This run uses the IHP SG13G2 PDK with a modified .lib file. The gates' delay, capacitance and power values were changed, so the results differ from those of the original IHP SG13G2. The other PDK files (.lef, .gds, wire RC) are unchanged.

File: config.mk
export PLATFORM = ihp-sg13g2
export DESIGN_NAME = cla_pipe_adder
export DESIGN_NICKNAME = d
export VERILOG_FILES = /design/src/rtl/cla_pipe_adder.sv
export SDC_FILE = /design/constraint.sdc
export NUM_CORES = 1
export LEC_CHECK = 0
export BUFFER_PORTS_ARGS = -buffer_cell sg13g2_buf_4
export CORE_ASPECT_RATIO = 0.7
export CORE_MARGIN = 30
export CORE_UTILIZATION = 51
export DETAILED_ROUTE_END_ITERATION = 10
export HOLD_SLACK_MARGIN = 0.12
export LIB_FILES = /design/modified/sg13g2_stdcell_typ_1p20V_25C.lib
export PLACE_DENSITY = 0.73
export SLEW_MARGIN = 20
export SYNTH_ARGS = -nofsm -noshare
export SYNTH_HDL_FRONTEND = slang
export SYNTH_HIERARCHICAL = 1
export SYNTH_SLANG_ARGS = --single-unit
File: constraint.sdc
create_clock -name i_clk -period 2.55 [get_ports i_clk]
set_clock_uncertainty 0.15 [all_clocks]
set_input_delay 0.1275 -clock i_clk [delete_from_list [all_inputs] [get_ports i_clk]]
set_output_delay 0.1275 -clock i_clk [all_outputs]
set_load 0.005 [all_outputs]
File: src/rtl/cla_pipe_adder.sv
// cla_pipe_adder -- pipelined, parametrised carry-lookahead adder.
//
// A WIDTH-bit add is cut into STAGES segments of SEG = WIDTH/STAGES bits;
// stage k resolves bits [k*SEG +: SEG] one clock after stage k-1. Each
// segment is a two-level CLA: 4-bit groups feeding a group-level lookahead.
// Operand bits still to be added ride along in the pipe (input-side skew),
// shrinking by SEG bits every stage.
//
// Optional feature: define CLA_PIPE_SUB_EN to add port i_sub. When 1 the
// block adds ~b with a forced carry-in of 1 (s = a - b, c_out=1 = no borrow).
//
// Ports
//   i_clk, i_rst        clock, asynchronous active-high reset
//   i_in_valid/o_in_ready  operand handshake (i_a, i_b, i_c_in [, i_sub])
//   o_out_valid/i_out_ready result handshake (o_s, o_c_out, o_P, o_G, o_ovf)
//   o_P / o_G           whole-word propagate / generate (G ignores c_in)
//   o_ovf               signed overflow (carry into MSB xor carry out)

// Flattened lookahead over N (p,g) pairs: carry into every position plus
// block propagate/generate. Carries and P/G live in separate processes so
// the block P/G never appears to depend on the carry-in.
module cla_pipe_la #(
   parameter int N = 4
) (
   input  logic [N-1:0] i_p,
   input  logic [N-1:0] i_g,
   input  logic         i_c,
   output logic [N-1:0] o_c,
   output logic         o_P,
   output logic         o_G
);
   assign o_P = &i_p;

   // c_i = c0&p0..p(i-1) | OR_j g_j&p(j+1)..p(i-1): sum of products, no ripple
   always_comb begin : la_carry
      logic t, c;
      t   = 1'b0;
      c   = 1'b0;
      o_c = '0;
      for (int i = 0; i < N; i++) begin
         t = i_c;
         for (int m = 0; m < i; m++) t = t & i_p[m];
         c = t;
         for (int j = 0; j < i; j++) begin
            t = i_g[j];
            for (int m = j + 1; m < i; m++) t = t & i_p[m];
            c = c | t;
         end
         o_c[i] = c;
      end
   end

   always_comb begin : la_gen
      logic t;
      t   = 1'b0;
      o_G = 1'b0;
      for (int j = 0; j < N; j++) begin
         t = i_g[j];
         for (int m = j + 1; m < N; m++) t = t & i_p[m];
         o_G = o_G | t;
      end
   end
endmodule

// One SEG-bit segment: 4-bit CLA groups under a group-level lookahead unit.
module cla_pipe_seg #(
   parameter int SEG = 4
) (
   input  logic [SEG-1:0] i_a,
   input  logic [SEG-1:0] i_b,
   input  logic           i_c,
   output logic [SEG-1:0] o_s,
   output logic           o_c,
   output logic           o_P,
   output logic           o_G
);
   localparam int NG = SEG / 4;

   logic [SEG-1:0] w_p, w_g, w_bc;
   logic [NG-1:0]  w_gp, w_gg, w_gc;
   logic           w_sp, w_sg;

   assign w_p = i_a ^ i_b;
   assign w_g = i_a & i_b;

   for (genvar gi = 0; gi < NG; gi++) begin : g_grp
      cla_pipe_la #(.N(4)) u_bit (
         .i_p(w_p[4*gi +: 4]), .i_g(w_g[4*gi +: 4]), .i_c(w_gc[gi]),
         .o_c(w_bc[4*gi +: 4]), .o_P(w_gp[gi]), .o_G(w_gg[gi]));
   end

   cla_pipe_la #(.N(NG)) u_grp (
      .i_p(w_gp), .i_g(w_gg), .i_c(i_c),
      .o_c(w_gc), .o_P(w_sp), .o_G(w_sg));

   assign o_s = w_p ^ w_bc;
   assign o_P = w_sp;
   assign o_G = w_sg;
   assign o_c = w_sg | (w_sp & i_c);
endmodule

module cla_pipe_adder #(
   parameter int WIDTH  = 16,
   parameter int STAGES = 4
) (
   input  logic             i_clk,
   input  logic             i_rst,
   input  logic             i_in_valid,
   output logic             o_in_ready,
   input  logic [WIDTH-1:0] i_a,
   input  logic [WIDTH-1:0] i_b,
   input  logic             i_c_in,
`ifdef CLA_PIPE_SUB_EN
   input  logic             i_sub,
`endif
   output logic             o_out_valid,
   input  logic             i_out_ready,
   output logic [WIDTH-1:0] o_s,
   output logic             o_c_out,
   output logic             o_P,
   output logic             o_G,
   output logic             o_ovf
);
   localparam int SEG = WIDTH / STAGES;

   // Pending operand bits are packed back to back: stage k keeps the
   // WIDTH-(k+1)*SEG bits not yet added, starting at op_off(k).
   function automatic int op_off(input int k);
      return k * WIDTH - SEG * k * (k + 1) / 2;
   endfunction
   localparam int OPT = op_off(STAGES - 1);
   localparam int OPW = (OPT > 0) ? OPT : 1;

   if (STAGES < 1 || (WIDTH % (4 * STAGES)) != 0) begin : g_bad_cfg
      $error("cla_pipe_adder: WIDTH must be a multiple of 4*STAGES");
   end

   logic                          w_adv, w_acc, r_init, w_c_eff;
   logic [WIDTH-1:0]              w_b_eff;
   logic [STAGES-1:0]             r_vld, w_vi;
   logic [STAGES-1:0][WIDTH-1:0]  r_s, w_si, w_snx;
   logic [STAGES-1:0]             r_c, r_P, r_G, w_ci, w_Pi, w_Gi;
   logic [STAGES-1:0]             w_cnx, w_Pnx, w_Gnx, w_segP, w_segG;
   logic [STAGES-1:0][SEG-1:0]    w_sega, w_segb, w_segs;
   logic [OPW-1:0]                r_opa, r_opb, w_opa_nx, w_opb_nx;
   logic                          r_ovf, w_ovf;

`ifdef CLA_PIPE_SUB_EN
   assign w_b_eff = i_sub ? ~i_b : i_b;
   assign w_c_eff = i_c_in | i_sub;
`else
   assign w_b_eff = i_b;
   assign w_c_eff = i_c_in;
`endif

   // Whole-pipe stall: everything moves or nothing does.
   assign w_adv      = i_out_ready | ~r_vld[STAGES-1];
   assign o_in_ready = w_adv & r_init;
   assign w_acc      = i_in_valid & o_in_ready;

   for (genvar k = 0; k < STAGES; k++) begin : g_stg
      if (k == 0) begin : g_in
         assign w_vi[0]   = w_acc;
         assign w_si[0]   = '0;
         assign w_ci[0]   = w_c_eff;
         assign w_Pi[0]   = 1'b1;
         assign w_Gi[0]   = 1'b0;
         assign w_sega[0] = i_a[SEG-1:0];
         assign w_segb[0] = w_b_eff[SEG-1:0];
      end else begin : g_mid
         assign w_vi[k]   = r_vld[k-1];
         assign w_si[k]   = r_s[k-1];
         assign w_ci[k]   = r_c[k-1];
         assign w_Pi[k]   = r_P[k-1];
         assign w_Gi[k]   = r_G[k-1];
         assign w_sega[k] = r_opa[op_off(k-1) +: SEG];
         assign w_segb[k] = r_opb[op_off(k-1) +: SEG];
      end

      if (k < STAGES - 1) begin : g_fwd
         localparam int REM = WIDTH - (k + 1) * SEG;
         if (k == 0) begin : g_f0
            assign w_opa_nx[0 +: REM] = i_a[WIDTH-1:SEG];
            assign w_opb_nx[0 +: REM] = w_b_eff[WIDTH-1:SEG];
         end else begin : g_fk
            assign w_opa_nx[op_off(k) +: REM] = r_opa[op_off(k-1) + SEG +: REM];
            assign w_opb_nx[op_off(k) +: REM] = r_opb[op_off(k-1) + SEG +: REM];
         end
      end

      cla_pipe_seg #(.SEG(SEG)) u_seg (
         .i_a(w_sega[k]), .i_b(w_segb[k]), .i_c(w_ci[k]),
         .o_s(w_segs[k]), .o_c(w_cnx[k]), .o_P(w_segP[k]), .o_G(w_segG[k]));

      // Bits at and above k*SEG are still zero, so OR inserts the segment.
      assign w_snx[k] = w_si[k] | (WIDTH'(w_segs[k]) << (k * SEG));
   end

   assign w_Pnx = w_Pi & w_segP;
   assign w_Gnx = w_segG | (w_segP & w_Gi);
   // a^b^s at the MSB recovers the carry into the MSB.
   assign w_ovf = w_sega[STAGES-1][SEG-1] ^ w_segb[STAGES-1][SEG-1]
                ^ w_segs[STAGES-1][SEG-1] ^ w_cnx[STAGES-1];

   always_ff @(posedge i_clk or posedge i_rst) begin
      if (i_rst) begin
         r_init <= 1'b0;
         r_vld  <= '0;
         r_s    <= '0;
         r_c    <= '0;
         r_P    <= '0;
         r_G    <= '0;
         r_ovf  <= 1'b0;
         r_opa  <= '0;
         r_opb  <= '0;
      end else begin
         r_init <= 1'b1;
         if (w_adv) begin
            r_vld <= w_vi;
            r_s   <= w_snx;
            r_c   <= w_cnx;
            r_P   <= w_Pnx;
            r_G   <= w_Gnx;
            r_ovf <= w_ovf;
            r_opa <= w_opa_nx;
            r_opb <= w_opb_nx;
         end
      end
   end

   assign o_out_valid = r_vld[STAGES-1];
   assign o_s         = r_s[STAGES-1];
   assign o_c_out     = r_c[STAGES-1];
   assign o_P         = r_P[STAGES-1];
   assign o_G         = r_G[STAGES-1];
   assign o_ovf       = r_ovf;
endmodule

File: ihp-sg13g2_excerpts/config.mk
# Excerpt of ihp-sg13g2/config.mk
# The design's config.mk overrides what is set with ?=.
export DONT_USE_CELLS += \
sg13g2_lgcp_1 \
sg13g2_sighold \
sg13g2_slgcp_1 \
sg13g2_dfrbp_2
export CORE_MARGIN ?= 17.5
export PLACE_DENSITY ?= 0.65
export MIN_ROUTING_LAYER    ?= Metal2
export MAX_ROUTING_LAYER    ?= Metal5
File: ihp-sg13g2_excerpts/tech.lef
# Excerpt of ihp-sg13g2/lef/sg13g2_tech.lef
LAYER Metal2
  TYPE ROUTING ;
  DIRECTION VERTICAL ;
  PITCH 0.48 ;
  WIDTH 0.20 ;
END Metal2
LAYER Metal3
  TYPE ROUTING ;
  DIRECTION HORIZONTAL ;
  PITCH 0.42 ;
  WIDTH 0.20 ;
END Metal3
LAYER Metal4
  TYPE ROUTING ;
  DIRECTION VERTICAL ;
  PITCH 0.48 ;
  WIDTH 0.20 ;
END Metal4
LAYER Metal5
  TYPE ROUTING ;
  DIRECTION HORIZONTAL ;
  PITCH 0.42 ;
  WIDTH 0.20 ;
END Metal5
# Excerpt of ihp-sg13g2/lef/sg13g2_stdcell.lef
SITE CoreSite
  CLASS CORE ;
  SIZE 0.48 BY 3.78 ;
END CoreSite
File: ihp-sg13g2_excerpts/setRC.tcl
# Excerpt of ihp-sg13g2/setRC.tcl
# kohm/um and pF/um, for estimates until the routed wires are extracted.
set_layer_rc -layer Metal2 -resistance 2.53519E-03 -capacitance 1.69121E-04
set_layer_rc -layer Metal3 -resistance 1.54329E-03 -capacitance 1.82832E-04
set_layer_rc -layer Metal4 -resistance 6.31424E-04 -capacitance 1.66454E-04
set_layer_rc -layer Metal5 -resistance 6.84051E-04 -capacitance 8.57431E-05
set_wire_rc -signal -resistance 2.07259E-03 -capacitance 1.73072E-04
set_wire_rc -clock -resistance 2.48603E-03 -capacitance 1.44812E-04
File: ihp-sg13g2_excerpts/modified/cells.lib
/* modified .lib (not the original values) */
/* An excerpt, not the whole library; the values are the modified ones that the flow read. It holds,
   for a selection of cell families, the type with the most total area after synthesis (run 1). Some
   cells of the worst setup path after layout (run 1) are included. Some of that path's arcs have
   their delay table, with only the index points near the path's slews and loads. Of an arc's
   conditions, only those that set its delay on the path are kept. The other tables are samples, cut
   to their first index points. Other cells, attributes and tables are omitted. */
/* /design/modified/sg13g2_stdcell_typ_1p20V_25C.lib (modified) */
library (sg13g2_stdcell_typ_1p20V_25C) {
  delay_model : table_lookup;
  capacitive_load_unit (1,pf);
  leakage_power_unit : "1pW";
  time_unit : "1ns";
  voltage_unit : "1V";
  nom_voltage : 1.2;
  power_lut_template (POWER_7x7ds1) {
    variable_1 : input_transition_time;
    variable_2 : total_output_net_capacitance;
  }
  lu_table_template (TIMING_DELAY_7x7ds1) {
    variable_1 : input_net_transition;
    variable_2 : total_output_net_capacitance;
  }
  power_lut_template (passive_POWER_7x1ds1) {
    variable_1 : input_transition_time;
  }
  cell (sg13g2_a21oi_1) {
    area : 9.072;
    cell_leakage_power : 152.254;
    pin (Y) {
      direction : "output";
      function : "!((A1*A2)+B1)";
      timing () {
        related_pin : "A2";
        timing_sense : negative_unate;
        timing_type : combinational;
        cell_fall (TIMING_DELAY_7x7ds1) {
          index_1 ("0.0966, 0.174");
          index_2 ("0.001, 0.0234");
          values ( \
            "0.0652727, 0.158025", \
            "0.0823103, 0.187131" \
          );
        }
      }
    }
    pin (A1) {
      direction : "input";
      capacitance : 0.00328517;
      rise_capacitance : 0.00325465;
      fall_capacitance : 0.00331569;
    }
    pin (A2) {
      direction : "input";
      capacitance : 0.00332394;
      rise_capacitance : 0.00337444;
      fall_capacitance : 0.00327344;
    }
    pin (B1) {
      direction : "input";
      capacitance : 0.00313734;
      rise_capacitance : 0.00321419;
      fall_capacitance : 0.00306049;
    }
  }
  cell (sg13g2_and2_1) {
    area : 9.072;
    cell_leakage_power : 162.38;
    pin (X) {
      direction : "output";
      function : "(A*B)";
      timing () {
        related_pin : "A";
        timing_sense : positive_unate;
        timing_type : combinational;
        cell_rise (TIMING_DELAY_7x7ds1) {
          index_1 ("0.0186, 0.0966, 0.174");
          index_2 ("0.001, 0.0234, 0.039");
          values ( \
            "0.0948054, 0.193167, 0.255663", \
            "0.140837, 0.24059, 0.302977", \
            "0.171044, 0.271979, 0.334689" \
          );
        }
      }
    }
    pin (A) {
      direction : "input";
      capacitance : 0.00195777;
      rise_capacitance : 0.00195916;
      fall_capacitance : 0.00195637;
    }
    pin (B) {
      direction : "input";
      capacitance : 0.00195281;
      rise_capacitance : 0.00199391;
      fall_capacitance : 0.00191171;
    }
  }
  cell (sg13g2_buf_1) {
    area : 7.2576;
    cell_leakage_power : 113.627;
    pin (X) {
      direction : "output";
      function : "A";
      timing () {
        related_pin : "A";
        timing_sense : positive_unate;
        timing_type : combinational;
        cell_rise (TIMING_DELAY_7x7ds1) {
          index_1 ("0.0186, 0.0966, 0.174");
          index_2 ("0.001, 0.0234");
          values ( \
            "0.0596411, 0.138378", \
            "0.0995692, 0.179074", \
            "0.124546, 0.204935" \
          );
        }
      }
    }
    pin (A) {
      direction : "input";
      capacitance : 0.00160701;
      rise_capacitance : 0.00162784;
      fall_capacitance : 0.00158618;
    }
  }
  cell (sg13g2_dfrbpq_1) {
    area : 48.9888;
    cell_leakage_power : 1051.66;
    pin (Q) {
      direction : "output";
      function : "IQ";
      timing () {
        related_pin : "CLK";
        timing_sense : non_unate;
        timing_type : rising_edge;
        cell_rise (TIMING_DELAY_7x7ds1) {
          index_1 ("0.0186, 0.0966");
          index_2 ("0.001, 0.0234, 0.039");
          values ( \
            "0.242284, 0.343412, 0.410552", \
            "0.300519, 0.402538, 0.469858" \
          );
        }
      }
    }
    pin (CLK) {
      direction : "input";
      capacitance : 0.00232653;
      rise_capacitance : 0.00249425;
      fall_capacitance : 0.00213085;
      internal_power () {
        rise_power (passive_POWER_7x1ds1) {
          index_1 ("0.0186, 0.0966");
          values ( \
            "0.0115991, 0.0111935" \
          );
        }
      }
    }
    pin (D) {
      direction : "input";
      capacitance : 0.00119248;
      rise_capacitance : 0.00118401;
      fall_capacitance : 0.00120096;
    }
    pin (RESET_B) {
      direction : "input";
      capacitance : 0.00427279;
      rise_capacitance : 0.00428114;
      fall_capacitance : 0.00426584;
    }
    ff (IQ,IQN) {
      clear : "RESET_B'";
      clocked_on : "CLK";
      next_state : "D";
    }
  }
  cell (sg13g2_inv_1) {
    area : 5.4432;
    cell_leakage_power : 72.4537;
    pin (Y) {
      direction : "output";
      function : "!(A)";
      timing () {
        related_pin : "A";
        timing_sense : negative_unate;
        timing_type : combinational;
        cell_rise (TIMING_DELAY_7x7ds1) {
          index_1 ("0.0186, 0.0966");
          index_2 ("0.001, 0.0234, 0.039");
          values ( \
            "0.0201534, 0.083199, 0.125574", \
            "0.0390367, 0.124831, 0.168895" \
          );
        }
      }
    }
    pin (A) {
      direction : "input";
      capacitance : 0.00243733;
      rise_capacitance : 0.00248132;
      fall_capacitance : 0.00239335;
    }
  }
  cell (sg13g2_mux2_1) {
    area : 18.144;
    cell_leakage_power : 500.068;
    pin (X) {
      direction : "output";
      function : "(!S*A0)+(S*A1)";
      timing () {
        related_pin : "A0";
        timing_sense : positive_unate;
        timing_type : combinational;
        cell_rise (TIMING_DELAY_7x7ds1) {
          index_1 ("0.0186, 0.0966, 0.174");
          index_2 ("0.001, 0.0234, 0.039");
          values ( \
            "0.117421, 0.222382, 0.288357", \
            "0.170204, 0.27566, 0.341778", \
            "0.206123, 0.312905, 0.379236" \
          );
        }
      }
      internal_power () {
        related_pin : "S";
        rise_power (POWER_7x7ds1) {
          index_1 ("0.0186, 0.0966, 0.174");
          index_2 ("0.001, 0.0234");
          values ( \
            "0.0137059, 0.0142806", \
            "0.013568, 0.0141136", \
            "0.0135209, 0.0139595" \
          );
        }
      }
    }
    pin (A0) {
      direction : "input";
      capacitance : 0.00236347;
      rise_capacitance : 0.00239956;
      fall_capacitance : 0.00232737;
    }
    pin (A1) {
      direction : "input";
      capacitance : 0.00245192;
      rise_capacitance : 0.00248787;
      fall_capacitance : 0.00241597;
    }
    pin (S) {
      direction : "input";
      capacitance : 0.00429276;
      rise_capacitance : 0.0043321;
      fall_capacitance : 0.00425343;
    }
  }
  cell (sg13g2_nand2_1) {
    area : 7.2576;
    pin (Y) {
      direction : "output";
      function : "!(A*B)";
      timing () {
        related_pin : "B";
        timing_sense : negative_unate;
        timing_type : combinational;
        cell_fall (TIMING_DELAY_7x7ds1) {
          index_1 ("0.174, 0.3294, 0.6408");
          index_2 ("0.001, 0.0234");
          values ( \
            "0.112436, 0.298466", \
            "0.140346, 0.376331", \
            "0.177422, 0.497488" \
          );
        }
      }
    }
    pin (A) {
      direction : "input";
      capacitance : 0.00268391;
      rise_capacitance : 0.00272271;
      fall_capacitance : 0.00264512;
    }
    pin (B) {
      direction : "input";
      capacitance : 0.00276965;
      rise_capacitance : 0.00287931;
      fall_capacitance : 0.00265999;
    }
  }
  cell (sg13g2_nand2_2) {
    area : 10.8864;
    cell_leakage_power : 215.197;
    pin (Y) {
      direction : "output";
      function : "!(A*B)";
    }
    pin (A) {
      direction : "input";
      capacitance : 0.00520021;
      rise_capacitance : 0.00528632;
      fall_capacitance : 0.0051141;
    }
    pin (B) {
      direction : "input";
      capacitance : 0.00531321;
      rise_capacitance : 0.00553565;
      fall_capacitance : 0.00509077;
    }
  }
  cell (sg13g2_nor2_1) {
    area : 7.2576;
    cell_leakage_power : 97.8497;
    pin (Y) {
      direction : "output";
      function : "!(A+B)";
      timing () {
        related_pin : "A";
        timing_sense : negative_unate;
        timing_type : combinational;
        cell_rise (TIMING_DELAY_7x7ds1) {
          index_1 ("0.0186, 0.0966");
          index_2 ("0.001, 0.0234");
          values ( \
            "0.0453037, 0.18675", \
            "0.0708594, 0.220363" \
          );
        }
      }
    }
    pin (A) {
      direction : "input";
      capacitance : 0.00276702;
      rise_capacitance : 0.00274108;
      fall_capacitance : 0.00279295;
    }
    pin (B) {
      direction : "input";
      capacitance : 0.00265634;
      rise_capacitance : 0.00272342;
      fall_capacitance : 0.00258926;
    }
  }
  cell (sg13g2_o21ai_1) {
    area : 9.072;
    cell_leakage_power : 253.28;
    pin (Y) {
      direction : "output";
      function : "!((A1+A2)*B1)";
      timing () {
        related_pin : "A2";
        timing_sense : negative_unate;
        timing_type : combinational;
        cell_rise (TIMING_DELAY_7x7ds1) {
          index_1 ("0.0186, 0.0966, 0.174");
          index_2 ("0.001, 0.0234");
          values ( \
            "0.0801228, 0.296419", \
            "0.120419, 0.345229", \
            "0.148703, 0.392909" \
          );
        }
      }
    }
    pin (A1) {
      direction : "input";
      capacitance : 0.00320297;
      rise_capacitance : 0.00329097;
      fall_capacitance : 0.00311497;
    }
    pin (A2) {
      direction : "input";
      capacitance : 0.00317357;
      rise_capacitance : 0.00335116;
      fall_capacitance : 0.00299598;
    }
    pin (B1) {
      direction : "input";
      capacitance : 0.00304915;
      rise_capacitance : 0.00313464;
      fall_capacitance : 0.00296366;
    }
  }
  cell (sg13g2_tiehi) {
    area : 7.2576;
    cell_leakage_power : 94.0671;
    pin (L_HI) {
      direction : "output";
      function : "1";
    }
  }
  cell (sg13g2_xnor2_1) {
    area : 14.5152;
    pin (Y) {
      direction : "output";
      function : "!(A^B)";
      timing () {
        related_pin : "A";
        timing_sense : positive_unate;
        timing_type : combinational;
        when : "B";
        cell_rise (TIMING_DELAY_7x7ds1) {
          index_1 ("0.0186, 0.0966, 0.174, 0.3294");
          index_2 ("0.001, 0.0234");
          values ( \
            "0.110846, 0.214173", \
            "0.157943, 0.262767", \
            "0.19016, 0.296672", \
            "0.236723, 0.346601" \
          );
        }
      }
    }
    pin (A) {
      direction : "input";
      capacitance : 0.00466609;
      rise_capacitance : 0.00469363;
      fall_capacitance : 0.00463854;
    }
    pin (B) {
      direction : "input";
      capacitance : 0.0042233;
      rise_capacitance : 0.00424098;
      fall_capacitance : 0.00420562;
    }
  }
  cell (sg13g2_xor2_1) {
    area : 14.5152;
    cell_leakage_power : 192.21;
    pin (X) {
      direction : "output";
      function : "(A^B)";
      timing () {
        related_pin : "A";
        timing_sense : positive_unate;
        timing_type : combinational;
        when : "!B";
        cell_rise (TIMING_DELAY_7x7ds1) {
          index_1 ("0.0966, 0.174");
          index_2 ("0.001, 0.0234, 0.039");
          values ( \
            "0.165227, 0.36758, 0.505406", \
            "0.20309, 0.404483, 0.542038" \
          );
        }
      }
      timing () {
        related_pin : "B";
        timing_sense : positive_unate;
        timing_type : combinational;
        when : "!A";
        cell_rise (TIMING_DELAY_7x7ds1) {
          index_1 ("0.0966, 0.174");
          index_2 ("0.001, 0.0234");
          values ( \
            "0.161388, 0.359991", \
            "0.193751, 0.39247" \
          );
        }
      }
      internal_power () {
        related_pin : "B";
        rise_power (POWER_7x7ds1) {
          index_1 ("0.0186, 0.0966, 0.174");
          index_2 ("0.001, 0.0234, 0.039");
          values ( \
            "0.00838635, 0.0078922, 0.00763673", \
            "0.00756391, 0.0074984, 0.00733334", \
            "0.00738022, 0.00740522, 0.00728408" \
          );
        }
      }
    }
    pin (A) {
      direction : "input";
      capacitance : 0.00476857;
      rise_capacitance : 0.00482533;
      fall_capacitance : 0.00471181;
    }
    pin (B) {
      direction : "input";
      capacitance : 0.00426256;
      rise_capacitance : 0.00432992;
      fall_capacitance : 0.00419519;
    }
  }
}
Results with the modified .lib:
After elaboration in Yosys (flattened, before gate mapping)
Cells that the tools add are included.

Reductions and logical operators: 4. Bitwise gates (word level): 105.

Operators with widths (number): $and A1 B1 Y1 (42); $or A1 B1 Y1 (41); $xor A4 B4 Y4 (8); $and A4 B4 Y4 (6); $or A16 B12 Y16 (1); $or A16 B16 Y16 (1); $reduce_and A4 Y1 (4); $or A4 B8 Y8 (1); $or A4 B4 Y4 (1); $xor A1 B1 Y1 (3); $not A1 Y1 (1).

Bits of input ports: 37. Logic and storage cells: 121. Flip-flop bits (word level): 118.

Longest topological paths before layout
Gate-level depths: netlist (run 1).

Depth after elaboration: 10. Gate-level depth with buffers: 8. Mapped depth without buffers: 7.

Hierarchy
The synthesis (run 1) kept the hierarchy.

By module, submodules not included: cla_pipe_adder (cells each 262, times used 1, area each 7558.8 um2, sequential area each 5192.8 um2); cla_pipe_seg (cells each 13, times used 4, area each 165.1 um2, sequential area each 0.0 um2); cla_pipe_la (g_stg[0].u_seg.g_grp[0].u_bit ...) (cells each 13, times used 4, area each 125.2 um2, sequential area each 0.0 um2); cla_pipe_la (g_stg[0].u_seg.u_grp ...) (cells each 3, times used 4, area each 21.8 um2, sequential area each 0.0 um2).

Worst setup path after synthesis (run 1)
Ideal clock, no wire load.

Path kind: register to register. Start: register r_opa[22]. End: register r_ovf (netlist: o_ovf). Setup time: 0.192 ns. Data required time: 2.208 ns. Buffers on the path: 1. Slack: 0.650 ns. Data arrival time: 1.558 ns. Cell stages (with the launch flop): 9. Period minus slack after synthesis: 1.900 ns. Cell sequence: dfrbpq_1 xor2_1 nand2_1 o21ai_1 buf_1 xor2_1 xnor2_1 xnor2_1 a21oi_1.

RTL lines: start, declared (line 145) `logic [OPW-1:0] r_opa, r_opb, w_opa_nx, w_opb_nx;`; start signal, assigned (line 225) `r_opa <= w_opa_nx;`; end signal, assigned (line 224) `r_ovf <= w_ovf;`; end, declared (line 146) `logic r_ovf, w_ovf;`.

Cells and area after synthesis (run 1), for the excerpt's cell types
Instances and area: dfrbpq_1 (number 106, area of all instances 5192.8 um2); mux2_1 (number 96, area of all instances 1741.8 um2); xor2_1 (number 32, area of all instances 464.5 um2); buf_1 (number 36, area of all instances 261.3 um2); a21oi_1 (number 19, area of all instances 172.4 um2); and2_1 (number 17, area of all instances 154.2 um2); o21ai_1 (number 12, area of all instances 108.9 um2); inv_1 (number 9, area of all instances 49.0 um2); nand2_2 (number 4, area of all instances 43.5 um2); xnor2_1 (number 3, area of all instances 43.5 um2); nand2_1 (number 4, area of all instances 29.0 um2); nor2_1 (number 4, area of all instances 29.0 um2); tiehi (number 1, area of all instances 7.3 um2); other types (8) (number 35, area of all instances 509.8 um2); all cells (number 378, area of all instances 8807.1 um2).

Slew, load and delay along the final worst setup path (run 1)
With extracted wires. A load is pins plus wire; the timer also models wire resistance, so a delay can differ from the table's value at that load.

Path kind: register to register. Launch clock arrival: 0.3056 ns.

Arc by arc: dfrbpq_1 (arc CLK to Q, transitions rise to rise, input wire delay 0.0000 ns, input transition 0.0330 ns, fanout 3, output load 0.0141 pF, cell delay 0.3122 ns, arrival at the output 0.6178 ns); xor2_1 (arc B to X, transitions rise to rise, input wire delay 0.0002 ns, input transition 0.1019 ns, fanout 5, output load 0.0220 pF, cell delay 0.3501 ns, arrival at the output 0.9680 ns); nand2_1 (arc B to Y, transitions rise to fall, input wire delay 0.0002 ns, input transition 0.3116 ns, fanout 1, output load 0.0034 pF, cell delay 0.1616 ns, arrival at the output 1.1299 ns); o21ai_1 (arc A2 to Y, transitions fall to rise, input wire delay 0.0000 ns, input transition 0.1220 ns, fanout 1, output load 0.0068 pF, cell delay 0.1899 ns, arrival at the output 1.3198 ns); xor2_1 (arc A to X, transitions rise to rise, input wire delay 0.0001 ns, input transition 0.1542 ns, fanout 2, output load 0.0090 pF, cell delay 0.2649 ns, arrival at the output 1.5847 ns); xnor2_1 (arc A to Y, transitions rise to rise, input wire delay 0.0001 ns, input transition 0.1740 ns, fanout 1, output load 0.0046 pF, cell delay 0.2071 ns, arrival at the output 1.7919 ns); xnor2_1 (arc B to Y, transitions rise to rise, input wire delay 0.0000 ns, input transition 0.1261 ns, fanout 1, output load 0.0040 pF, cell delay 0.1787 ns, arrival at the output 1.9707 ns); a21oi_1 (arc A2 to Y, transitions rise to fall, input wire delay 0.0000 ns, input transition 0.1218 ns, fanout 1, output load 0.0026 pF, cell delay 0.0778 ns, arrival at the output 2.0485 ns).

Data arrival time: 2.0486 ns. Data required time: 2.5166 ns. Slack: 0.4680 ns.

Results with the modified .lib:
==> flow_metrics.env, run 1 <==
export IMPL_fp_coreArea_mm2=0.0172
export IMPL_dr_pass1_iters=4
export IMPL_wl_metal4_um=60
export IMPL_fp_dieW_um=217
export IMPL_grt_max_degree=17
export IMPL_worstPathRequired_ns=2.52
export IMPL_grt_pass1_wl_um=20000
export IMPL_ir_worst_vdd_uv=4820
export IMPL_clkLatencyLatePin_ns=0.31
export IMPL_switching_share_pct=15.1
export IMPL_fin_setup_tns_ns=0
export IMPL_total_power_uw=7900
export IMPL_relSlewSlack_pct=86.4
export IMPL_drt_wl_total_um=12500
export IMPL_ys_flop_type="dfrbpq_1"
export IMPL_die_h_um=170
export IMPL_antenna_found_initial=0
export IMPL_cts_buffers=17
export IMPL_powerDensity_mw_per_mm2=742
export IMPL_min_path_type="in2reg"
export IMPL_wl_per_cell_um=26.4
export IMPL_path_max_fanout=5
export IMPL_fin_nets=507
export IMPL_hpwl_um=9730
export IMPL_ant_nets=0
export IMPL_port_buffer_count=58
export IMPL_p_switching_uw=1190
export IMPL_ioPinCount=59
export IMPL_combPwrFrac_pct=26.9
export IMPL_grt_ovfl_total=0
export IMPL_drv_slew=0
export IMPL_yosysWarnings=15
export IMPL_fanout_violations=1
export IMPL_drt_metal2_wl_um=6330
export IMPL_synth_cell_type_count=21
export IMPL_netlist_area_mm2=0.00881
export IMPL_h_tree_depth=4
export IMPL_clkPwrFrac_pct=28.6
export IMPL_grt_use_metal4_pct=0
export IMPL_violations="fanout limit"
export IMPL_min_period_ns=2.08
export IMPL_area_growth_pct=20.9
export IMPL_metal3_length_um=6110
export IMPL_synth_seq_area_share_pct=59.0
export IMPL_cts_setup_buffers=0
export IMPL_postSynthAreaPerCell_um2=23.3
export IMPL_start_util_pct=51.3
export IMPL_setup_viol=0
export IMPL_p_seq_share_pct=44.5
export IMPL_syn_nets=415
export IMPL_rows=29
export IMPL_drtIter0Drc=95
export IMPL_nWellTaps=0
export IMPL_cts_tree="built"
export IMPL_synthCells=378
export IMPL_leakage_uw=0.817
export IMPL_busiest_layer="Metal2"
export IMPL_start_kind="flip-flop"
export IMPL_crit_arrival_ns=2.05
export IMPL_via_count=2705
export IMPL_grt_use_total_pct=4.70
export IMPL_clkTransAtPathRegs_ns=0.03
export IMPL_post_route_period_util_pct=81.6
export IMPL_fmax_mhz=480
export IMPL_outcome="finished, violations left"
export IMPL_vias_per_cell=5.71
export IMPL_clock_sinks=106
export IMPL_drv_cap=0
export IMPL_final_critical_path_setup_slack_ns=0.468
export IMPL_criticalPathCategory="reg2reg"
export IMPL_dp_slack_ns=0.453
export IMPL_tightest_slew_ns=0.342
export IMPL_post_route_util_pct=62.1
export IMPL_p_int_uw=6710
export IMPL_metal3_usage_pct=8.25
export IMPL_synth_seq_cells=106
export IMPL_drive_gt1_share_pct=18.1
export IMPL_endpoint_kind="flip-flop"
export IMPL_fillCellCount=779
export IMPL_cts_root_buf="buf_8"
export IMPL_clockBufferDepth=2
export IMPL_grt_setup_unrepaired="no"
export IMPL_diodes=0
export IMPL_hold_violations=0
export IMPL_grt_pass1_vias=3078
export IMPL_routabilityCongestion=0.503
export IMPL_use_metal2_pct=10.8
export IMPL_die_area_mm2=0.0369
export IMPL_drc_errors=0
-- cell usage after synthesis (4+ instances only) --
cell type	n	share of area, %
nand3_1	4	0.41
nand2_1	4	0.33
o21ai_1	12	1.2
nor2_1	4	0.33
a21oi_1	19	2.0
buf_1	36	3.0
dfrbpq_1	106	59
mux2_1	96	20
xor2_1	32	5.3
buf_4	6	0.99
inv_1	9	0.56
a21oi_2	4	0.66
and4_1	4	0.66
buf_8	6	1.6
nand2_2	4	0.49
and2_1	17	1.8
a21o_1	8	1.2
-- logic make-up after synthesis --
family / after synthesis / synth area share, %
other: 1 / 0.0824
DFF: 106 / 59.0
AOI/OAI and AO/OA: 43 / 5.01
xor gates and xnor gates: 35 / 5.77
buffers and inverters: 58 / 6.22
and+or+nand+nor: 39 / 4.18
muxes: 96 / 19.8
-- state kept, by name, indices dropped and copies added, names as in the netlist --
name and flops:
r_vld 4, o_s 16, r_s 24, r_opb 24, r_c 4, r_G 4
r_init 1, r_P 4, r_opa 24, o_ovf 1
-- layer usage --
layer,vias up,part of all wire [%]
Metal1,1533,-
Metal2,1164,51
Metal3,8,49
Metal4,0,0.48
Metal5,-,0
-- worst max-delay path: stages (launching register included) --
cell      delay (ns)
dfrbpq_1        0.31
xor2_1          0.35
nand2_1         0.16
o21ai_1         0.19
xor2_1          0.26
xnor2_1         0.21
xnor2_1         0.18
a21oi_1         0.08
-- stage by stage --
stage	std cells	hold WS, ns	instance area, um2
detailed placement	424	0.262	9420
CTS	474	0.212	10600
global route	474	0.257	10600
floorplan	378	0.138	8810
global placement	424	0.262	9420
finish	474	0.220	10600
-- final timing paths --
check                      startpoint       end  slack [ns]  depth (start not counted)
setup / recovery            r_opb[21]     o_ovf        0.47                          7
hold / removal                 i_a[3]    r_G[0]        0.22                          5
setup reg to reg            r_opb[21]     o_ovf        0.47                          7
hold reg to reg                r_G[3]    r_G[3]        0.28                          2
max in group asynchronous       i_rst  r_opa[8]        0.92                          6
min in group asynchronous       i_rst    r_P[0]        0.51                          3
-- area by class of cell --
cell class	count	area (um2)	area share (%)
flip-flops and latches	106	5190	48.8
multi-input cells	213	3060	28.7
repair buffers	122	1560	14.6
clock buffers	17	749	7.04
inverters	9	49.0	0.460
clock inverters	6	32.7	0.307
tie cells	1	7.26	0.0682
-- repair_timing --
action | 4_1_cts | 5_1_grt
resized for setup | 0 | 0
hold buffers | 27 | 0
hold endpoints to repair | 30 | 0
-- cells in the final DEF (no fill, tap or decap) --
cell type,instances
a21oi_2,4
and4_1,4
and2_1,17
nand2_2,4
a21o_1,8
nand2b_1,2
nand3_1,4
inv_1,15
xor2_1,32
nand2_1,4
dlygate4sd3_1,27
buf_1,34
tiehi,1
buf_4,58
xnor2_1,3
a21oi_1,19
buf_2,3
o21ai_1,12
dfrbpq_1,106
mux2_1,96
buf_16,16
buf_8,1
nor2_1,4
-- power by group through the flow --
stage | clock, uW | sequential, uW | combinational, uW
floorplan | 0 | 3460 | 1790
global placement | 0 | 3540 | 2070
detailed placement | 0 | 3560 | 2100
CTS | 2290 | 3540 | 2160
global route | 2340 | 3580 | 2290
finish | 2260 | 3520 | 2130
(Power assumes the default switching activity.)
==> run 2: changes to the inputs <==
- ABC_AREA: not set -> 1
- PLACE_DENSITY: 0.73 -> 0.75
- clock period: 2.55 -> 1.8 ns (I/O delays scaled with it)
Results with the modified .lib:
==> run 2 against run 1 <==
Effect of this change: area after synthesis up 24%; global-route usage is 1.0 points higher; combinational power up 74%; critical path depth up 10; worst setup slack worse by 0.41 ns; sequential power grew 42%; largest power group unchanged; sequential cell count stayed put; the run still ends with fanout limit unresolved; register-to-register slack got worse by 0.41 ns; critical path type unchanged.
==> flow_metrics.env, run 2 <==
export IMPL_synth_seq_cells=106
export IMPL_netlist_area_mm2=0.0109
export IMPL_via_count=4399
export IMPL_busiest_layer="Metal2"
export IMPL_die_area_mm2=0.0428
export IMPL_crit_chain="inv_4 > nor2_2 > buf_2 > a21oi_2 > nor2b_2 > nor2b_2 > nor2b_2 > nor2b_2 > inv_1 > inv_1 > nor3_2 > nor2_2 > nor2_1 > nor2_1 > nor2_1 > nor2_2 > a21oi_2"
export IMPL_fp_dieW_um=235
export IMPL_ioPinCount=59
export IMPL_start_kind="flip-flop"
export IMPL_synthTopCellsByArea="dfrbpq_1 (48%), nor2_1 (8.5%), a21oi_2 (7.2%)"
export IMPL_clockBufferDepth=2
export IMPL_grt_ovfl_total=0
export IMPL_cts_tree="built"
export IMPL_reg_top3="r_opa x24, r_opb x24, r_s x24"
export IMPL_synth_cell_type_count=19
export IMPL_postSynthAreaPerCell_um2=15.1
export IMPL_final_critical_path_setup_slack_ns=0.0556
export IMPL_outcome="finished, violations left"
export IMPL_drive_gt1_share_pct=31.3
export IMPL_fillCellCount=1082
export IMPL_layout_common_cells="inv_1 (135), nor2_1 (122), dfrbpq_1 (94)"
export IMPL_switching_share_pct=21.3
export IMPL_nWellTaps=0
export IMPL_fmax_mhz=573
export IMPL_p_switching_uw=2540
export IMPL_violations="fanout limit"
export IMPL_timing_hold_ws_ns=0.243
export IMPL_port_buffer_count=58
export IMPL_metal3_usage_pct=9.46
export IMPL_min_path_type="reg2reg"
export IMPL_start_util_pct=51.7
export IMPL_placed_cell_area_mm2=0.0113
export IMPL_grt_setup_unrepaired="yes"
export IMPL_routabilityCongestion=0.506
export IMPL_drv_slew=0
export IMPL_drt_wl_total_um=17400
export IMPL_p_seq_share_pct=41.9
export IMPL_combPwrFrac_pct=31.0
export IMPL_total_power_uw=11900
export IMPL_syn_nets=760
export IMPL_p_int_uw=9390
export IMPL_worstPathRequired_ns=1.78
export IMPL_grt_pass1_wl_um=29000
export IMPL_grt_max_degree=17
export IMPL_synth_top_cell_area_share_pct=47.6
export IMPL_vias_per_cell=5.19
export IMPL_min_period_ns=1.74
export IMPL_rrSetupSlack_ns=0.06
export IMPL_tightest_slew_ns=0.283
export IMPL_clkTransAtPathRegs_ns=0.03
export IMPL_crit_arrival_ns=1.72
export IMPL_hold_violations=0
export IMPL_drv_cap=0
export IMPL_endpoint_kind="flip-flop"
export IMPL_yosysWarnings=15
export IMPL_h_tree_depth=4
export IMPL_wl_per_cell_um=20.6
export IMPL_synth_top_area_cell="dfrbpq_1"
export IMPL_fp_coreArea_mm2=0.0211
export IMPL_dp_slack_ns=-0.0421
export IMPL_r2r_start="r_opa[20]"
export IMPL_critPathMaxStageDelay_ns=0.33
export IMPL_fin_area_mm2=0.0128
export IMPL_r2r_cells=17
export IMPL_area_growth_pct=17.7
export IMPL_clkLatencyLatePin_ns=0.31
export IMPL_fanout_violations=1
export IMPL_cpMostUsedCell="nor2b_2"
export IMPL_antenna_found_initial=0
export IMPL_timing_rr_end="o_ovf"
export IMPL_relSlewSlack_pct=88.7
export IMPL_diodes=0
export IMPL_die_h_um=182
export IMPL_synth_seq_area_share_pct=47.6
export IMPL_cp_num_buf_inv=4
export IMPL_setup_viol=0
export IMPL_final_common_cell="inv_1"
export IMPL_rows=32
export IMPL_ir_worst_vdd_uv=17900
export IMPL_grt_use_metal4_pct=0
export IMPL_cts_buffers=17
export IMPL_regArea_mm2=0.00521
export IMPL_grt_pass1_vias=4722
export IMPL_ys_flop_type="dfrbpq_1"
export IMPL_post_route_period_util_pct=96.9
export IMPL_crit_path_start="r_opa[20]"
export IMPL_clock_sinks=106
export IMPL_criticalPathCategory="reg2reg"
export IMPL_crit_family="simple AND/OR/NAND/NOR gates"
export IMPL_grt_use_total_pct=5.71
export IMPL_powerDensity_mw_per_mm2=930
export IMPL_dr_pass1_iters=4
export IMPL_use_metal2_pct=13.8
export IMPL_hp_start="r_s[35]"
export IMPL_hpwl_um=13400
export IMPL_cpMaxStageDelayCell="dfrbpq_2"
export IMPL_ys_top_cells_by_count="inv_1 (130), nor2_1 (128), dfrbpq_1 (106), a21oi_1 (80), nor2_2 (62)"
export IMPL_min_to="o_s[3]"
export IMPL_cts_root_buf="buf_8"
export IMPL_path_max_fanout=4
export IMPL_drc_errors=0
export IMPL_hold_path_depth=2
export IMPL_ant_nets=0
export IMPL_fin_nets=880
export IMPL_drtIter0Drc=119
export IMPL_synthCells=723
export IMPL_multi_input_area_mm2=0.00380
export IMPL_leakage_uw=0.957
export IMPL_clkPwrFrac_pct=27.1
export IMPL_synth_most_common_cell="inv_1"
-- run 2: worst max-delay path by stage --
| stage | end | cells past startpoint |
|---|---|---|
| 6_report | o_ovf | 17 |
| 5_1_grt | o_ovf | 18 |
| 4_1_cts | o_ovf | 17 |
| 3_5_place_dp | o_ovf | 17 |
| 3_3_place_gp | o_ovf | 16 |
| 2_1_floorplan | o_ovf | 17 |
-- run 2: cell families (layout without fill, tap and decap cells) --
logic type / count (synthesis) / in the layout / share of synthesized area, %
other cells: 1 / 1 / 0.0666
buf+inv: 222 / 346 / 17.8
compound gates: 135 / 135 / 13.9
flops: 106 / 106 / 47.6
simple gates: 259 / 259 / 20.6
-- run 2: tightest hold or removal path, stage by stage, from the launching register on --
cell,delay (ns)
dfrbpq_1,0.26
inv_1,0.04
a21oi_1,0.05
-- run 2: power groups by stage --
stage | Clock, uW | Combinational [uW] | Sequential, uW
after CTS | 3280 | 3670 | 5000
after global routing | 3370 | 4100 | 5080
after floorplan | 0 | 3200 | 4910
after detailed placement | 0 | 3540 | 5020
final | 3230 | 3700 | 5000
after global placement | 0 | 3420 | 4990
-- run 2: area by class of cell --
cell class / instances / share of cell area (%)
inverter: 163 / 8.38
clock buffer: 17 / 5.84
multi-input combinational: 394 / 29.6
clock inverter: 6 / 0.254
sequential: 106 / 40.6
tie: 1 / 0.0565
timing repair buffer: 160 / 15.3
-- run 2: what timing repair did --
| action | in CTS | in global routing |
|---|---|---|
| setup buffers | 2 | 4 |
| pin swaps | 0 | 2 |
| resized for setup | 5 | 15 |
| hold buffers | 41 | 0 |
| endpoints found under the hold margin | 35 | 0 |
| setup endpoints to repair | 2 | 3 |
-- run 2: metal layers --
layer | part of all wire, % | wire [um]
Metal2 | 54 | 9490
Metal3 | 45 | 7780
Metal5 | 0 | 0
Metal4 | 0.98 | 171
-- run 2: metrics by stage --
step | TNS [ns] | utilization, % | instances
3_3_place_gp | 0 | 53.5 | 777
3_5_place_dp | -0.0421 | 53.5 | 777
2_1_floorplan | 0 | - | 723
6_report | 0 | 60.9 | 847
4_1_cts | 0 | 60.6 | 843
5_1_grt | -0.0973 | 60.9 | 847
==> run 3: changes to the inputs <==
- CORE_ASPECT_RATIO: 0.7 -> not set
Results with the modified .lib:
==> run 3 against run 2 <==
Effect of this change: the flow still finishes with violations (fanout limit); worst setup slack about the same; global-route usage down 0.39 points; critical path depth decreased by 1.
==> flow_metrics.env, run 3 (synthesized netlist as in run 2, its figures left out) <==
export IMPL_cts_buffers=17
export IMPL_worstPathRequired_ns=1.78
export IMPL_metal3_usage_pct=8.51
export IMPL_rrSetupSlack_ns=0.06
export IMPL_ir_worst_vdd_uv=13800
export IMPL_die_h_um=206
export IMPL_criticalPathCategory="reg2reg"
export IMPL_diodes=0
export IMPL_fin_setup_tns_ns=0
export IMPL_fanout_violations=1
export IMPL_grt_use_metal4_pct=0
export IMPL_cts_root_buf="buf_8"
export IMPL_tightest_slew_ns=0.245
export IMPL_dp_slack_ns=0.0147
export IMPL_hpwl_um=12700
export IMPL_crit_arrival_ns=1.72
export IMPL_final_common_cell="inv_1"
export IMPL_start_kind="flip-flop"
export IMPL_min_period_ns=1.74
export IMPL_outcome="finished, violations left"
export IMPL_port_buffer_count=58
export IMPL_grt_use_total_pct=5.33
export IMPL_drv_slew=0
export IMPL_fp_dieW_um=206
export IMPL_start_util_pct=52.0
export IMPL_clkTransAtPathRegs_ns=0.03
export IMPL_r2r_start="r_opa[21]"
export IMPL_wl_per_cell_um=19.4
export IMPL_path_max_fanout=4
export IMPL_routabilityCongestion=0.495
export IMPL_die_area_mm2=0.0425
export IMPL_busiest_layer="Metal2"
export IMPL_drc_errors=0
export IMPL_hold_violations=0
export IMPL_reg_top3="r_opa x24, r_opb x24, r_s x24"
export IMPL_timing_hold_ws_ns=0.120
export IMPL_clockBufferDepth=2
export IMPL_ant_nets=0
export IMPL_area_growth_pct=18.4
export IMPL_grt_max_degree=17
export IMPL_fin_nets=891
export IMPL_timing_rr_end="o_ovf"
export IMPL_endpoint_kind="flip-flop"
export IMPL_drt_wl_total_um=16700
export IMPL_r2r_cells=16
export IMPL_violations="fanout limit"
export IMPL_drive_gt1_share_pct=31.2
export IMPL_total_power_uw=11900
export IMPL_dr_pass1_iters=6
export IMPL_h_tree_depth=4
export IMPL_grt_pass1_vias=4559
export IMPL_leakage_uw=0.945
export IMPL_rows=38
export IMPL_final_critical_path_setup_slack_ns=0.0552
export IMPL_min_path_type="in2async"
export IMPL_setup_viol=0
export IMPL_grt_pass1_wl_um=27100
export IMPL_nWellTaps=0
export IMPL_fp_coreArea_mm2=0.0210
export IMPL_fin_cells=858
export IMPL_layout_common_cells="inv_1 (135), nor2_1 (124), dfrbpq_1 (100)"
export IMPL_post_route_period_util_pct=96.9
export IMPL_antenna_found_initial=0
export IMPL_ioPinCount=59
export IMPL_via_count=4398
export IMPL_grt_ovfl_total=0
export IMPL_use_metal2_pct=13.3
export IMPL_clock_sinks=106
export IMPL_cts_tree="built"
export IMPL_clkLatencyLatePin_ns=0.31
export IMPL_drtIter0Drc=172
export IMPL_drv_cap=0
export IMPL_place_inst=787
export IMPL_powerDensity_mw_per_mm2=923
export IMPL_relSlewSlack_pct=90.2
export IMPL_fmax_mhz=573
export IMPL_vias_per_cell=5.13
==> run 3: power breakdown <==
part	switching, uW	internal [uW]	total [uW]
sequential	371	4610	4980
clock	560	2660	3220
combinational	1550	2160	3710
==> run 3: worst max-delay path by stage <==
| stage | from | to | slack, ns |
|---|---|---|---|
| detailed placement | r_opa[20] | o_ovf | 0.01 |
| global placement | r_opa[21] | o_ovf | 0.08 |
| global route | r_opa[21] | o_ovf | -0.05 |
| floorplan | r_opa[21] | o_ovf | 0.08 |
| finish | r_opa[21] | o_ovf | 0.06 |
| CTS | r_opa[21] | o_ovf | 0.002 |
==> run 3: per-stage QoR <==
stage / utilization, % / area (um2)
2_1_floorplan: - / 10900
3_3_place_gp: 54.3 / 11400
3_5_place_dp: 54.3 / 11400
4_1_cts: 61.3 / 12900
5_1_grt: 61.6 / 12900
6_report: 61.6 / 12900
==> run 3: repair_timing <==
| action | in CTS | in global routing |
|---|---|---|
| pin swaps | 0 | 1 |
| hold buffers | 42 | 0 |
| setup endpoints to repair | 1 | 4 |
| gates resized for setup | 1 | 10 |
| setup buffers | 0 | 8 |
| hold endpoints to repair | 34 | 0 |
| gates cloned | 0 | 0 |
==> run 3: layout make-up <==
cell class,count,area (um2)
Fill cell,1055,8050
Sequential cell,106,5200
Multi-Input combinational cell,394,3790
Timing Repair Buffer,171,2050
Inverter,163,1080
Clock buffer,17,749
Clock inverter,6,32.7
Tie cell,1,7.26
==> run 3: worst max-delay path: stages, from the launching register on <==
cell and delay [ns]:
dfrbpq_2 0.33, nor2_2 0.09, nor2_2 0.10, nor2b_2 0.14, nor2b_2 0.05, nor2b_2 0.06, nor2b_2 0.03, inv_1 0.04
inv_1 0.04, nor3_2 0.12, nor2_2 0.07, inv_1 0.06, nor2_1 0.04, nor2_1 0.06, nor2_1 0.04, nor2_1 0.09
a21oi_2 0.06
==> run 3: layer usage <==
layer | vias to the layer above | part of all wire [%] | wire (um)
Metal5 | - | 0 | 0
Metal3 | 53 | 44 | 7260
Metal4 | 0 | 1.5 | 244
Metal1 | 2499 | - | -
Metal2 | 1846 | 55 | 9160
